**src/rtl/cpu_clock_ctrl.sv**
```systemverilog
// cpu_clock_ctrl: run/step controller for the CPU core on the 50 MHz board clock.
// Produces a registered one-cycle step_en pulse that the core uses as a clock
// enable. The modes are free-run, power-of-two divided, debounced single-step
// and N-step burst.
//
// Optional feature macro: CPU_CLOCK_CTRL_BREAKPOINT_EN (adds pc/bp_addr/bp_en/bp_hit).
//
// Ports:
//   CLOCK_50   in   sole clock
//   reset      in   asynchronous, active-high
//   mode       in   0 free-run, 1 divided, 2 single-step, 3 burst
//   div_sel    in   divide exponent (period 2^div_sel), clamped to DIV_W-1
//   step_key   in   raw active-low pushbutton (asynchronous)
//   burst_len  in   steps per burst, sampled on the press event
//   halt       in   synchronous level, suppresses step_en while high
//   pc         in   core PC for breakpoint compare       (macro only)
//   bp_addr    in   breakpoint address                   (macro only)
//   bp_en      in   breakpoint enable                    (macro only)
//   step_en    out  one-cycle step pulse
//   step_count out  total steps issued, wraps
//   busy       out  burst in progress
//   bp_hit     out  sticky breakpoint flag               (macro only)
module cpu_clock_ctrl #(
  parameter int unsigned DIV_W           = 27,
  parameter int unsigned SEL_W           = 5,
  parameter int unsigned CNT_W           = 16,
  parameter int unsigned PC_W            = 16,
  parameter int unsigned SYNC_STAGES     = 2,
  parameter int unsigned DEBOUNCE_CYCLES = 500000
) (
  input  logic             CLOCK_50,
  input  logic             reset,
  input  logic [1:0]       mode,
  input  logic [SEL_W-1:0] div_sel,
  input  logic             step_key,
  input  logic [CNT_W-1:0] burst_len,
  input  logic             halt,
`ifdef CPU_CLOCK_CTRL_BREAKPOINT_EN
  input  logic [PC_W-1:0]  pc,
  input  logic [PC_W-1:0]  bp_addr,
  input  logic             bp_en,
  output logic             bp_hit,
`endif
  output logic             step_en,
  output logic [CNT_W-1:0] step_count,
  output logic             busy
);

  if (SYNC_STAGES < 2 || PC_W < 1 || DEBOUNCE_CYCLES < 1 ||
      (64'd1 << SEL_W) < 64'(DIV_W)) begin : g_param_check
    $error("cpu_clock_ctrl: invalid parameter combination");
  end

  typedef enum logic [1:0] {
    IDLE  = 2'd0,
    RUN   = 2'd1,
    BURST = 2'd2
  } state_e;

  localparam int unsigned      DB_W    = $clog2(DEBOUNCE_CYCLES + 1);
  localparam logic [DB_W-1:0]  DB_LAST = DB_W'(DEBOUNCE_CYCLES - 1);

  // ---------------------------------------------------------------- key path
  logic [SYNC_STAGES-1:0] sync_q;
  logic                   key_s;
  logic                   key_db_q;
  logic [DB_W-1:0]        db_cnt_q;
  logic                   press_q;

  assign key_s = sync_q[SYNC_STAGES-1];

  // The debounced level flips once DEBOUNCE_CYCLES consecutive samples differ
  // from it; a flip to 0 is the one-cycle press event.
  always_ff @(posedge CLOCK_50 or posedge reset) begin
    if (reset) begin
      sync_q   <= '1;
      key_db_q <= 1'b1;
      db_cnt_q <= '0;
      press_q  <= 1'b0;
    end else begin
      sync_q  <= {sync_q[SYNC_STAGES-2:0], step_key};
      press_q <= 1'b0;
      if (key_s == key_db_q) begin
        db_cnt_q <= '0;
      end else if (db_cnt_q == DB_LAST) begin
        key_db_q <= key_s;
        db_cnt_q <= '0;
        press_q  <= ~key_s;
      end else begin
        db_cnt_q <= db_cnt_q + DB_W'(1);
      end
    end
  end

  // ----------------------------------------------------------------- divider
  logic [DIV_W-1:0] div_cnt_q;
  logic [DIV_W-1:0] div_mask;
  logic [31:0]      sel_eff;
  logic             div_tick;

  always_ff @(posedge CLOCK_50 or posedge reset) begin
    if (reset) div_cnt_q <= '0;
    else       div_cnt_q <= div_cnt_q + DIV_W'(1);
  end

  always_comb begin
    sel_eff = 32'(div_sel);
    if (sel_eff >= DIV_W) sel_eff = DIV_W - 1;
    div_mask = '0;
    for (int unsigned i = 0; i < DIV_W; i++) div_mask[i] = (i < sel_eff);
    div_tick = ((div_cnt_q & div_mask) == '0);
  end

  // -------------------------------------------------------------- core state
  state_e           state_q, state_d;
  logic [CNT_W-1:0] remaining_q, remaining_d;
  logic             step_en_q;
  logic [CNT_W-1:0] step_count_q;
  logic             step_req, step_en_d, press_use;
  logic             bp_hit_s, bp_match;

  // ------------------------------------------------------------- breakpoint
`ifdef CPU_CLOCK_CTRL_BREAKPOINT_EN
  logic bp_hit_q, bp_armed_q;

  always_comb begin
    bp_hit_s = bp_hit_q;
    bp_match = bp_en & bp_armed_q & (pc == bp_addr) &
               ((state_q == RUN) | (state_q == BURST));
  end

  // A press clears the flag and disarms; the compare re-arms once the PC has
  // moved off the breakpoint so the resumed run does not re-hit immediately.
  always_ff @(posedge CLOCK_50 or posedge reset) begin
    if (reset) begin
      bp_hit_q   <= 1'b0;
      bp_armed_q <= 1'b1;
    end else if (press_q) begin
      bp_hit_q   <= 1'b0;
      bp_armed_q <= 1'b0;
    end else begin
      if (bp_match)        bp_hit_q   <= 1'b1;
      if (pc != bp_addr)   bp_armed_q <= 1'b1;
    end
  end

  assign bp_hit = bp_hit_q;
`else
  always_comb begin
    bp_hit_s = 1'b0;
    bp_match = 1'b0;
  end
`endif

  // ------------------------------------------------------------ state register
  always_ff @(posedge CLOCK_50 or posedge reset) begin
    if (reset) begin
      state_q      <= IDLE;
      remaining_q  <= '0;
      step_en_q    <= 1'b0;
      step_count_q <= '0;
    end else begin
      state_q      <= state_d;
      remaining_q  <= remaining_d;
      step_en_q    <= step_en_d;
      step_count_q <= step_count_q + CNT_W'(step_en_d);
    end
  end

  // ------------------------------------------------------------- next state
  // Leaving BURST for any reason (mode change included) clears remaining.
  always_comb begin
    state_d     = IDLE;
    remaining_d = '0;
    if (!mode[1]) begin
      state_d = RUN;
    end else if (state_q == BURST && mode == 2'd3) begin
      state_d     = BURST;
      remaining_d = remaining_q;
      if (step_en_d) begin
        remaining_d = remaining_q - CNT_W'(1);
        if (remaining_q == CNT_W'(1)) state_d = IDLE;
      end
    end else if (state_q == IDLE && mode == 2'd3 && press_use && burst_len != '0) begin
      state_d     = BURST;
      remaining_d = burst_len;
    end
  end

  // ----------------------------------------------------------------- outputs
  // A press that clears a breakpoint is consumed by the clear. The live
  // match also gates the step so the core stops on the breakpoint PC.
  always_comb begin
    press_use = press_q & ~bp_hit_s;
    step_req  = 1'b0;
    case (mode)
      2'd0:    step_req = 1'b1;
      2'd1:    step_req = div_tick;
      2'd2:    step_req = (state_q == IDLE) & press_use;
      default: step_req = (state_q == BURST) & div_tick;
    endcase
    step_en_d = step_req & ~halt & ~bp_hit_s & ~bp_match;
    busy      = (state_q == BURST);
  end

  assign step_en    = step_en_q;
  assign step_count = step_count_q;

endmodule

```
**config.mk**
```make
export PLATFORM = ihp-sg13g2
export DESIGN_NAME = cpu_clock_ctrl
export DESIGN_NICKNAME = d
export VERILOG_FILES = /design/src/rtl/cpu_clock_ctrl.sv
export SDC_FILE = /design/constraint.sdc
export NUM_CORES = 1
export LEC_CHECK = 0
export ABC_AREA = 1
export BUFFER_PORTS_ARGS = -buffer_cell sg13g2_buf_1
export CAP_MARGIN = 20
export CORE_MARGIN = 20
export CORE_UTILIZATION = 35
export DETAILED_ROUTE_END_ITERATION = 10
export HOLD_SLACK_MARGIN = 0.08
export PLACE_DENSITY_LB_ADDON = 0.3
export SLEW_MARGIN = 40
export SYNTH_ARGS = -nofsm -noshare
export SYNTH_HDL_FRONTEND = slang
export SYNTH_SLANG_ARGS = --single-unit
```
**constraint.sdc**
```tcl
create_clock -name CLOCK_50 -period 7.1 [get_ports CLOCK_50]
set_clock_uncertainty 0.2 [all_clocks]
set_input_delay 1.42 -clock CLOCK_50 [delete_from_list [all_inputs] [get_ports CLOCK_50]]
set_output_delay 1.42 -clock CLOCK_50 [all_outputs]
set_load 0.005 [all_outputs]
```
==> impl_summary.txt, run 1 <==
----------------------------------------------------
[Run status]
  Status ... finished, violations left
  Violations in the final reports ... fanout limit

[Global route]
  Vias in the first global route ... 3,545
  Global routing usage on Metal3 ... 8.075%
  Pin count of the biggest net entering global routing ... 17
  Global Route Metal4 Usage ... 0.02506%
  Initial antenna violation count ... 0
  Busiest metal layer after global routing ... Metal2
  Total global routing track utilization ... 5.044%
  Global routing Metal2 resource utilization ... 12.57%
  Global-route congestion overflow total ... 0
  Global-route wire length before repair ... 21,230 microns

[STA]
  Final Hold Vio Count ... 0
  Upper clock frequency limit ... 268.4 MHz
  Worst slew pin tran ... 0.3846 ns
  Setup repair after global routing missed its margin ... no
  Final Hold Slack ... 0.08031 ns
  Final clock period utilization by the worst path ... 52.47%
  Final number of max-transition violations ... 0
  Final setup vio count ... 0
  Number of max-fanout violations in the final report ... 1
  Total negative slack ... 0 ns
  Relative slew slack ... 84.66%
  Final worst path period need ... 3.726 ns

[Drt]
  Antenna Violating Nets Remaining ... 0
  Total Routed Length ... 12,680 microns
  DR DRC count ... 0
  Average vias per placed instance ... 5.778
  DR WL/cell ... 22.13 microns
  Total number of vias ... 3,311
  Initial DRT Pass Iterations ... 4
  Starting DRT DRC Count ... 95

[Logic synthesis]
  Leading post-synthesis cells by instance count ... sg13g2_dfrbpq_1, sg13g2_nand2_1, sg13g2_inv_1
  Seq/Total Area, Yosys ... 53.40%
  Top-area cell type share of the netlist area ... 53.40%
  Mux cell area share after synthesis ... 0%
  Count of mapped cells out of synthesis ... 485
  Cell type with the highest aggregate area in the netlist ... sg13g2_dfrbpq_1
  Fraction of the mapped netlist area in simple logic gates ... 25.10%
  Most frequent cell after synthesis ... sg13g2_dfrbpq_1
  Cell area after technology mapping ... 7706 sq um
  Ys Warns ... 1
  Post-synthesis net count ... 512
  Unique cell type count in the Yosys netlist ... 29
  Post-synth top flop ... sg13g2_dfrbpq_1
  #FFs+latches synth ... 84
  Per-instance average area after synthesis ... 15.89 sq um
  Combinational family with the most area after synthesis ... simple AND/OR/NAND/NOR gates
  Top area cells in the synthesized netlist ... sg13g2_dfrbpq_1, sg13g2_nand2_1, sg13g2_nor2_1, sg13g2_inv_1, sg13g2_xnor2_1
  XOR/XNOR Fraction of Synth Area ... 7.158%
  Complex-gate fraction of the synthesized area ... 8.074%

[Floorplanning]
  Core Rows ... 38
  Die width ... 188.4 microns
  Height of the chip ... 188.4 microns
  Number of top-level design ports ... 45
  Starting density of the core ... 36.29%
  Die footprint ... 35,490 sq um
  Number of well taps ... 0
  Core area ... 21,240 sq um

[Setup path]
  Crit Reg-Reg Endpoint ... div_cnt_q[25]$_DFF_PP0_
  Number of stages on the worst setup path ... 21
  Worst Setup Path Type ... input port to flip-flop
  Bufs and invs on worst path ... 1
  Worst stage delay on the critical path ... 0.25 ns
  Worst flop-to-flop path startpoint ... div_cnt_q[0]$_DFF_PP0_
  Kind of cell adding the most delay to the critical path ... simple AND/OR/NAND/NOR gates
  CP max-delay cell ... sg13g2_nand4_1
  Worst path arrival time ... 3.71 ns
  Required time reported for the critical path endpoint ... 7.08 ns
  Cells traversed along the worst timing path ... buf_1 > nor2_2 > nand2_1 > nand2_2 > nand2_2 > nor2_2 > nor2b_1 > nor2_1 > nand2_2 > a21oi_2 > nand2_2 > nand2_2 > nand4_1 > nor3_2 > nand4_1 > nor3_2 > nand4_1 > nor2_1 > nand3_1 > nand2_1 > nand2_1
  CP max FO ... 8
  Most prevalent standard cell on the critical path ... sg13g2_nand2_2
  Path depth of the worst reg2reg path ... 25
  Reg-to-reg setup timing slack ... 4.32 ns
  Critical Path End Type ... flip-flop
  Critical path launch point type ... input port

[Cells and area]
  Number of diodes added for antenna fixing ... 0
  Multi-input gate area in the final layout ... 3108 sq um
  Sequential cell area in the final layout ... 4115 sq um
  NumNets Final ... 590
  Synthesis-to-finish area growth ... 15.99%
  Fin cells ... 573
  Ratio of cells with drive above 1 in the final layout ... 8.901%
  Number of filler cells placed in the layout ... 1,312

[CTS]
  CTS Hold Buffers Added ... 3
  Number of gates resized after cts ... 0
  CTS sink count ... 84
  CTS max path bufs ... 2
  CTS tree ... done
  Clock latency reported for the late side of the worst-skew pair ... 0.29 ns
  CTS H-Tree Depth ... 4
  Number of buffers added by the clock tree synthesis step ... 17
  CTS Root Buffer Type ... sg13g2_buf_8
  Setup Buffers After CTS ... 0
  Register clock-pin slew on the reported worst setup and hold paths ... 0.03 ns

[Power and ir drop]
  Static Leakage ... 0.8111 uW
  Worst vdd rail ir drop ... 1810 uV
  Pwr per Cell Area ... 135.5 nW/um^2
  Total power ... 1211 uW

[Place]
  Sum of net half-perimeters after detailed placement ... 9930 microns
  Buffers added on ports ... 44
  Placer congestion estimate ... 0.5334
  Placed cells ... 541

[Hold path]
  Class of the most critical hold timing path ... flip-flop to flip-flop
  Worst hold path stage count ... 1
  Hold Crit Endpoint ... div_cnt_q[21]$_DFF_PP0_
  Worst min-delay path startpoint ... div_cnt_q[21]$_DFF_PP0_

[Job]
  Number of violations of the max-capacitance limit ... 0

----------------------------------------------------
==> worst max-delay path by stage <==
stage               slack (ns)                       end       start
floorplan                 3.53  step_count[15]$_DFF_PP0_  div_sel[3]
global placement          3.21  step_count[15]$_DFF_PP0_  div_sel[3]
detailed placement        3.09  step_count[15]$_DFF_PP0_  div_sel[3]
CTS                       3.40  step_count[15]$_DFF_PP0_  div_sel[3]
global route              3.09  step_count[15]$_DFF_PP0_  div_sel[3]
finish                    3.37  step_count[15]$_DFF_PP0_  div_sel[3]
==> area by class of cell <==
type / count / area share, %
sequential: 84 / 46.04
multi-input combinational: 323 / 34.77
clock buffer: 17 / 8.384
timing repair buffer: 66 / 5.664
inverter: 71 / 4.405
clock inverter: 12 / 0.7308
==> registers in the layout, indices dropped and copies added (netlist names) <==
register / count
remaining_q: 16
db_cnt_q: 19
state_q: 2
sync_q: 2
step_en: 1
div_cnt_q: 26
key_db_q: 1
step_count: 16
press_q: 1
==> stage by stage <==
stage | setup slack (ns) | utilization, % | cell area (sq um)
detailed placement | 3.086 | 38.02 | 8074
global placement | 3.211 | 38.02 | 8074
CTS | 3.397 | 42.09 | 8938
floorplan | 3.532 | - | 7706
finish | 3.374 | 42.09 | 8938
global route | 3.087 | 42.09 | 8938
==> worst reg2reg max path, stage by stage, from the launching register on <==
cell and delay, ns:
sg13g2_dfrbpq_1 0.23, sg13g2_nand2_2 0.09, sg13g2_nor2b_2 0.07, sg13g2_nand2_1 0.10
sg13g2_nor2_2 0.08, sg13g2_nand2_1 0.08, sg13g2_nor2_1 0.10, sg13g2_nand2_1 0.11
sg13g2_nor2b_2 0.09, sg13g2_nand2_2 0.07, sg13g2_nor2b_1 0.10, sg13g2_and2_1 0.13
sg13g2_nand2_1 0.10, sg13g2_nor2b_2 0.09, sg13g2_nand2_2 0.08, sg13g2_nor2b_2 0.08
sg13g2_nand2_2 0.07, sg13g2_nor2b_2 0.08, sg13g2_nand2_2 0.06, sg13g2_nor2b_1 0.09
sg13g2_nand2_1 0.11, sg13g2_nor2_2 0.08, sg13g2_nand2_1 0.09, sg13g2_nor2b_1 0.10
sg13g2_nand2_1 0.08, sg13g2_xnor2_1 0.10
==> cells by family after synthesis <==
logic type,count (synthesis)
buffers and inverters,78
flip-flops,84
XOR/XNOR,38
AND/OR/NAND/NOR,225
AO/OA/AOI/OAI,60
==> routing by layer <==
layer	routed length, microns	vias to the layer above	share of wire (%)
Metal5	0	-	0
Metal1	-	1801	-
Metal3	5613	30	44
Metal2	6956	1480	55
Metal4	110	0	0.87
==> where the power goes <==
part	total [uW]	switching, uW	internal, uW
logic	43.7	26.5	17.1
registers	670	9.59	660
clock network	497	155	342
==> placed cells by master, fill, tap and decap left out <==
master,netlist,final
sg13g2_dfrbpq_1,84,84
sg13g2_inv_1,69,81
sg13g2_nand2_1,71,71
sg13g2_buf_1,6,63
sg13g2_nor2_1,52,52
sg13g2_a21oi_1,27,27
sg13g2_xnor2_1,24,24
sg13g2_nor3_1,23,23
sg13g2_buf_16,1,16
sg13g2_o21ai_1,15,15
sg13g2_nand2_2,14,14
sg13g2_xor2_1,14,14
sg13g2_nand3_1,13,13
sg13g2_nor2b_1,10,10
sg13g2_nand4_1,9,9
sg13g2_a221oi_1,9,9
sg13g2_nor4_1,7,7
sg13g2_nor2b_2,6,6
sg13g2_nor2_2,6,6
sg13g2_nand2b_1,6,6
sg13g2_a22oi_1,5,5
sg13g2_a21oi_2,3,3
sg13g2_nor3_2,3,3
sg13g2_dlygate4sd3_1,0,3
sg13g2_or2_1,2,2
sg13g2_and3_1,2,2
sg13g2_and2_1,1,1
sg13g2_inv_2,1,1
sg13g2_inv_4,1,1
sg13g2_a21o_1,1,1
sg13g2_buf_8,0,1
No activity file was read; power rests on OpenSTA's default activity.
==> run 2, diff against run 1 <==
ABC_AREA = 0   (was 1)
clock period = 3.25 ns   (was 7.1 ns; I/O delays follow)
==> impl_summary.txt, run 2 <==
----------------------------------------------------
[Hold path]
  Worst min-delay path startpoint ... step_count[9]$_DFF_PP0_
  Class of the most critical hold timing path ... flip-flop to flip-flop

[Place]
  Buffers added on ports ... 44
  Dpl cell area ... 8257 sq um
  Placer congestion estimate ... 0.4986
  Sum of net half-perimeters after detailed placement ... 10,540 microns
  Placed cells ... 515

[Cells and area]
  Fin cells ... 545
  Synthesis-to-finish area growth ... 13.38%
  Registers with the highest flip-flop counts ... div_cnt_q (26), db_cnt_q (19)
  Number of diodes added for antenna fixing ... 0
  Final cell utilization of the core ... 40.90%
  Most frequent cells in the layout ... sg13g2_dfrbpq_1, sg13g2_buf_1, sg13g2_inv_1, sg13g2_xnor2_1, sg13g2_nand2_1
  Top register by number of flip-flops ... div_cnt_q
  Number of filler cells placed in the layout ... 1,361
  Leading cell type in the layout, fill and taps excluded ... sg13g2_dfrbpq_1
  Multi-input gate area in the final layout ... 3442 sq um
  Sequential cell area in the final layout ... 4115 sq um
  NumNets Final ... 562
  Layout Cell Area excl Fill ... 9088 sq um
  Largest register FFs ... 26
  Ratio of cells with drive above 1 in the final layout ... 4.587%

[Floorplanning]
  Die width ... 191.3 microns
  Starting density of the core ... 36.08%
  Number of top-level design ports ... 45
  Height of the chip ... 191.3 microns
  Number of well taps ... 0
  Die footprint ... 36,610 sq um
  Core Rows ... 39
  Core area ... 22,220 sq um

[STA]
  Final number of max-transition violations ... 0
  Worst slew pin tran ... 0.3963 ns
  Final clock period utilization by the worst path ... 76.23%
  Final setup vio count ... 0
  Final worst path period need ... 2.477 ns
  Number of max-fanout violations in the final report ... 1
  Upper clock frequency limit ... 403.7 MHz
  Final Hold Vio Count ... 0
  Setup repair after global routing missed its margin ... no
  Relative slew slack ... 84.20%
  Total negative slack ... 0 ns

[Setup path]
  Critical Path End Type ... flip-flop
  CP max FO ... 8
  CP max-delay cell ... sg13g2_a221oi_1
  Bufs and invs on worst path ... 4
  Most prevalent standard cell on the critical path ... sg13g2_buf_1
  Worst stage delay on the critical path ... 0.32 ns
  Worst flop-to-flop path startpoint ... div_cnt_q[9]$_DFF_PP0_
  Cells traversed along the worst timing path ... buf_1 > buf_1 > nor3_1 > o21ai_1 > a22oi_1 > nand4_1 > a221oi_1 > nor2_1 > buf_1 > buf_1 > nor4_1 > xor2_1
  Kind of cell adding the most delay to the critical path ... simple AND/OR/NAND/NOR gates
  Required time reported for the critical path endpoint ... 3.21 ns
  Worst Setup Path Type ... input port to flip-flop
  Critical path launch point type ... input port
  First element of the critical path ... div_sel[0]
  Worst path arrival time ... 2.44 ns

[Logic synthesis]
  Seq/Total Area, Yosys ... 51.34%
  Ys Warns ... 1
  Top-area cell type share of the netlist area ... 51.34%
  Top area cells in the synthesized netlist ... sg13g2_dfrbpq_1, sg13g2_xnor2_1, sg13g2_nand2_1, sg13g2_nor2_1, sg13g2_nor4_1
  Per-instance average area after synthesis ... 16.91 sq um
  Post-synth top flop ... sg13g2_dfrbpq_1
  Unique cell type count in the Yosys netlist ... 35
  XOR/XNOR Fraction of Synth Area ... 10.68%
  Post-synthesis net count ... 501
  #FFs+latches synth ... 84
  Mux cell area share after synthesis ... 0.2264%
  Leading post-synthesis cells by instance count ... sg13g2_dfrbpq_1, sg13g2_xnor2_1, sg13g2_nand2_1
  Most frequent cell after synthesis ... sg13g2_dfrbpq_1
  Cell area after technology mapping ... 8016 sq um
  Cell type with the highest aggregate area in the netlist ... sg13g2_dfrbpq_1
  Count of mapped cells out of synthesis ... 474
  Complex-gate fraction of the synthesized area ... 7.803%
  Fraction of the mapped netlist area in simple logic gates ... 24.22%
  Combinational family with the most area after synthesis ... simple AND/OR/NAND/NOR gates

[CTS]
  CTS max path bufs ... 2
  Register clock-pin slew on the reported worst setup and hold paths ... 0.03 ns
  Number of buffers added by the clock tree synthesis step ... 17
  CTS sink count ... 84
  Setup Buffers After CTS ... 0
  CTS tree ... done
  CTS H-Tree Depth ... 4
  CTS Root Buffer Type ... sg13g2_buf_8
  Clock latency reported for the late side of the worst-skew pair ... 0.30 ns

[Drt]
  Starting DRT DRC Count ... 159
  Total number of vias ... 3,476
  DR WL/cell ... 25.09 microns
  Initial DRT Pass Iterations ... 4
  Antenna Violating Nets Remaining ... 0
  DR DRC count ... 0
  Total Routed Length ... 13,680 microns
  Average vias per placed instance ... 6.378

[Power and ir drop]
  Gate power share ... 4.0%
  Pwr per Cell Area ... 291.5 nW/um^2
  Sequential Power Share ... 55.2%
  Part of the power in the clock network ... 40.8%
  Cell Int Power ... 2227 uW
  Worst vdd rail ir drop ... 4495 uV
  Switching share of total power ... 15.90%
  Reported net switching power ... 421.1 uW
  Static Leakage ... 0.8666 uW

[Global route]
  Global Route Metal4 Usage ... 0%
  Total global routing track utilization ... 5.252%
  Global routing usage on Metal3 ... 8.109%
  Busiest metal layer after global routing ... Metal2
  Vias in the first global route ... 3,618
  Pin count of the biggest net entering global routing ... 17
  Initial antenna violation count ... 0
  Global-route wire length before repair ... 22,370 microns
  Global-route congestion overflow total ... 0
  Global routing Metal2 resource utilization ... 13.53%

[Run status]
  Status ... finished, violations left
  Violations in the final reports ... fanout limit

[Job]
  Number of violations of the max-capacitance limit ... 0

----------------------------------------------------
==> run 2: cell types whose count changed after synthesis, moves of 8 or more <==
| cell | delta |
|---|---|
| sg13g2_nor2_1 | -15 |
| sg13g2_a22oi_1 | +8 |
| sg13g2_nor4_1 | +13 |
| sg13g2_a21oi_1 | -17 |
| sg13g2_xnor2_1 | +20 |
| sg13g2_and2_1 | +12 |
| sg13g2_nand3_1 | +8 |
| sg13g2_nand2_1 | -32 |
| sg13g2_nand2_2 | -13 |
| sg13g2_or2_1 | +8 |
| sg13g2_buf_1 | +13 |
| sg13g2_inv_1 | -34 |
==> run 2: path summary, 6_finish.rpt <==
check                                            to  cells after the start  slack (ns)
hold reg to reg             step_count[9]$_DFF_PP0_                      1        0.09
max in group asynchronous   div_cnt_q[17]$_DFF_PP0_                      5        1.62
setup / recovery           step_count[14]$_DFF_PP0_                     12        0.77
hold / removal              step_count[9]$_DFF_PP0_                      1        0.09
setup reg to reg           step_count[14]$_DFF_PP0_                     10        1.07
min in group asynchronous  step_count[10]$_DFF_PP0_                      2        0.51
==> run 2: cell type report <==
type	instances	share of cell area, %
clock buffers	17	8.245
clock inverters	12	0.7187
multi-input cells	326	37.87
flip-flops and latches	84	45.28
inverters	35	2.096
repair buffers	71	5.790
==> run 2: repair_timing <==
action                                 CTS  global route
hold buffers                             1             0
endpoints found under the hold margin    1             0
resized for setup                        0             0
==> run 2: through the flow <==
stage | total power (uW) | setup WS [ns] | hold slack (ns)
2_1_floorplan | 1531 | 0.7375 | -0.01642
3_3_place_gp | 1578 | 0.5613 | -0.009921
3_5_place_dp | 1581 | 0.4453 | -0.01578
4_1_cts | 2672 | 0.7808 | 0.09281
5_1_grt | 2727 | 0.5510 | 0.1044
6_report | 2649 | 0.7726 | 0.09104
==> run 2: worst register-to-register path, delay by kind of cell (launching register included) <==
| family | cells | stage delay [ns] |
|---|---|---|
| compound gates | 2 | 0.38 |
| xor+xnor | 1 | 0.15 |
| buf+inv | 2 | 0.32 |
| flops | 1 | 0.23 |
| simple gates | 5 | 0.77 |
==> run 2: cells by family (layout without fill, tap and decap cells) <==
kind of cell | after synthesis | after routing
multiplexers | 1 | 1
XOR/XNOR | 59 | 59
flip-flops | 84 | 84
AO/OA/AOI/OAI | 58 | 58
AND/OR/NAND/NOR | 208 | 208
buffers and inverters | 64 | 135
==> run 2: power by group through the flow <==
| stage | Sequential, uW | Combinational [uW] | Clock (uW) |
|---|---|---|---|
| 5_1_grt | 1470 | 121 | 1140 |
| 6_report | 1460 | 107 | 1080 |
| 2_1_floorplan | 1480 | 54.8 | 0 |
| 3_5_place_dp | 1470 | 107 | 0 |
| 3_3_place_gp | 1470 | 106 | 0 |
| 4_1_cts | 1460 | 109 | 1100 |
==> run 2: layer usage <==
layer | part of all wire (%) | wire, microns | vias up
Metal5 | 0 | 0 | -
Metal2 | 55 | 7589 | 1574
Metal3 | 42 | 5799 | 69
Metal4 | 2.1 | 286 | 0
Metal1 | - | - | 1833
==> run 3, diff against run 2 <==
clock period = 2.1 ns   (was 3.25 ns; I/O delays follow)
==> impl_summary.txt, run 3 (synthesis gave the netlist of run 2 again) <==
----------------------------------------------------
[Global route]
  Vias in the first global route ... 3,673
  Initial antenna violation count ... 0
  Pin count of the biggest net entering global routing ... 17
  Total global routing track utilization ... 5.107%
  Global-route congestion overflow total ... 0
  Global-route wire length before repair ... 22,140 microns

[STA]
  Final worst path period need ... 1.933 ns
  Final number of max-transition violations ... 0
  Relative slew slack ... 88.16%
  Final clock period utilization by the worst path ... 92.03%
  Final Hold Slack ... 0.08307 ns
  Final Hold Vio Count ... 0
  Crit path setup slack, layout ... 0.1674 ns
  Final setup vio count ... 0
  Setup repair after global routing missed its margin ... no
  Number of max-fanout violations in the final report ... 1
  Upper clock frequency limit ... 517.4 MHz
  Worst slew pin tran ... 0.2968 ns

[CTS]
  CTS max path bufs ... 2
  Setup Buffers After CTS ... 0
  CTS sink count ... 84
  Register clock-pin slew on the reported worst setup and hold paths ... 0.03 ns
  CTS Root Buffer Type ... sg13g2_buf_8
  Number of buffers added by the clock tree synthesis step ... 17
  CTS H-Tree Depth ... 4
  CTS tree ... done
  Clock latency reported for the late side of the worst-skew pair ... 0.29 ns

[Drt]
  DR WL/cell ... 23.77 microns
  Starting DRT DRC Count ... 181
  Initial DRT Pass Iterations ... 4
  Antenna Violating Nets Remaining ... 0
  Average vias per placed instance ... 6.210
  Total number of vias ... 3,527
  Total Routed Length ... 13,500 microns
  DR DRC count ... 0

[Cells and area]
  Largest register FFs ... 26
  Number of diodes added for antenna fixing ... 0
  Ratio of cells with drive above 1 in the final layout ... 6.338%
  NumNets Final ... 585
  Registers with the highest flip-flop counts ... div_cnt_q (26), db_cnt_q (19)
  Most frequent cells in the layout ... sg13g2_dfrbpq_1, sg13g2_buf_1, sg13g2_inv_1, sg13g2_xnor2_1, sg13g2_nand2_1
  Leading cell type in the layout, fill and taps excluded ... sg13g2_dfrbpq_1
  Layout Cell Area excl Fill ... 9321 sq um
  Synthesis-to-finish area growth ... 16.27%
  Top register by number of flip-flops ... div_cnt_q

[Floorplanning]
  Starting density of the core ... 36.08%
  Core area ... 22,220 sq um
  Number of top-level design ports ... 45
  Height of the chip ... 191.3 microns
  Die footprint ... 36,610 sq um
  Die width ... 191.3 microns
  Core Rows ... 39
  Number of well taps ... 0

[Power and ir drop]
  Worst vdd rail ir drop ... 15,670 uV
  Pwr per Cell Area ... 441.5 nW/um^2
  Static Leakage ... 0.8562 uW

[Place]
  Placer congestion estimate ... 0.4947
  Setup Slack @ Placement ... -0.1088 ns
  Sum of net half-perimeters after detailed placement ... 10,500 microns
  Buffers added on ports ... 44
  Dpl cell area ... 8466 sq um

[Hold path]
  Class of the most critical hold timing path ... flip-flop to flip-flop

[Setup path]
  Required time reported for the critical path endpoint ... 2.07 ns
  CP max FO ... 4
  Reg-to-reg setup timing slack ... 0.17 ns
  Critical path launch point type ... flip-flop
  Worst path arrival time ... 1.90 ns
  Worst Setup Path Type ... flip-flop to flip-flop
  Critical Path End Type ... flip-flop

[Run status]
  Status ... finished, violations left
  Violations in the final reports ... fanout limit

[Job]
  Number of violations of the max-capacitance limit ... 0

----------------------------------------------------
run 3: changes by cell type in the layout (fill, tap and decap cells not counted), sizes merged:
cell         delta
buf            +22
dlygate4sd3     +1
run 3: worst paths after layout:
| check | startpoint | endpoint | cells after the start |
|---|---|---|---|
| max | div_cnt_q[2]$_DFF_PP0_ | div_cnt_q[22]$_DFF_PP0_ | 8 |
| min | div_cnt_q[25]$_DFF_PP0_ | div_cnt_q[25]$_DFF_PP0_ | 1 |
| max reg2reg | div_cnt_q[2]$_DFF_PP0_ | div_cnt_q[22]$_DFF_PP0_ | 8 |
| min reg2reg | div_cnt_q[25]$_DFF_PP0_ | div_cnt_q[25]$_DFF_PP0_ | 1 |
| max in group asynchronous | reset | remaining_q[3]$_DFFE_PP0P_ | 4 |
| min in group asynchronous | reset | db_cnt_q[4]$_DFF_PP0_ | 2 |
run 3: what timing repair did:
action / in CTS / in global routing
hold buffers: 2 / 0
endpoints found under the hold margin: 2 / 0
setup endpoints to repair: 0 / 2
resized for setup: 0 / 1
run 3: area by class of cell:
| cell class | count | area [sq um] |
|---|---|---|
| Multi-Input combinational cell | 326 | 3449 |
| Clock buffer | 17 | 749.3 |
| Sequential cell | 84 | 4115 |
| Inverter | 35 | 192.3 |
| Timing Repair Buffer | 94 | 749.3 |
| Fill cell | 1351 | 12900 |
| Clock inverter | 12 | 65.32 |
run 3: through the flow:
stage                     std cells  utilization [%]  total power [uW]  setup TNS (ns)
after floorplan                 474                -              2364               0
after global placement          537            38.10              2448          -1.788
after global routing            568            41.95              4241               0
final                           568            41.95              4115               0
after CTS                       568            41.92              4156               0
after detailed placement        537            38.10              2456          -1.390
run 3: critical path: stages (launching register included):
cell and delay, ns:
sg13g2_dfrbpq_1 0.23, sg13g2_nand4_1 0.20, sg13g2_nor4_2 0.18, sg13g2_and3_2 0.19, sg13g2_and4_2 0.22, sg13g2_and4_1 0.19, sg13g2_nand4_1 0.21, sg13g2_nor2_2 0.09
sg13g2_xnor2_1 0.10
run 3: metal layers:
layer	vias up	global-route usage, %	routed length [microns]
Metal3	69	8.422	5967
Metal5	-	0	5
Metal2	1574	12.46	7253
Metal4	2	0	273
Metal1	1882	-	-
run 3: where the power goes:
group	switching (uW)	internal [uW]
Sequential	36.9	2230
Combinational	99.4	70.0
Clock	524	1160
Total	660	3450
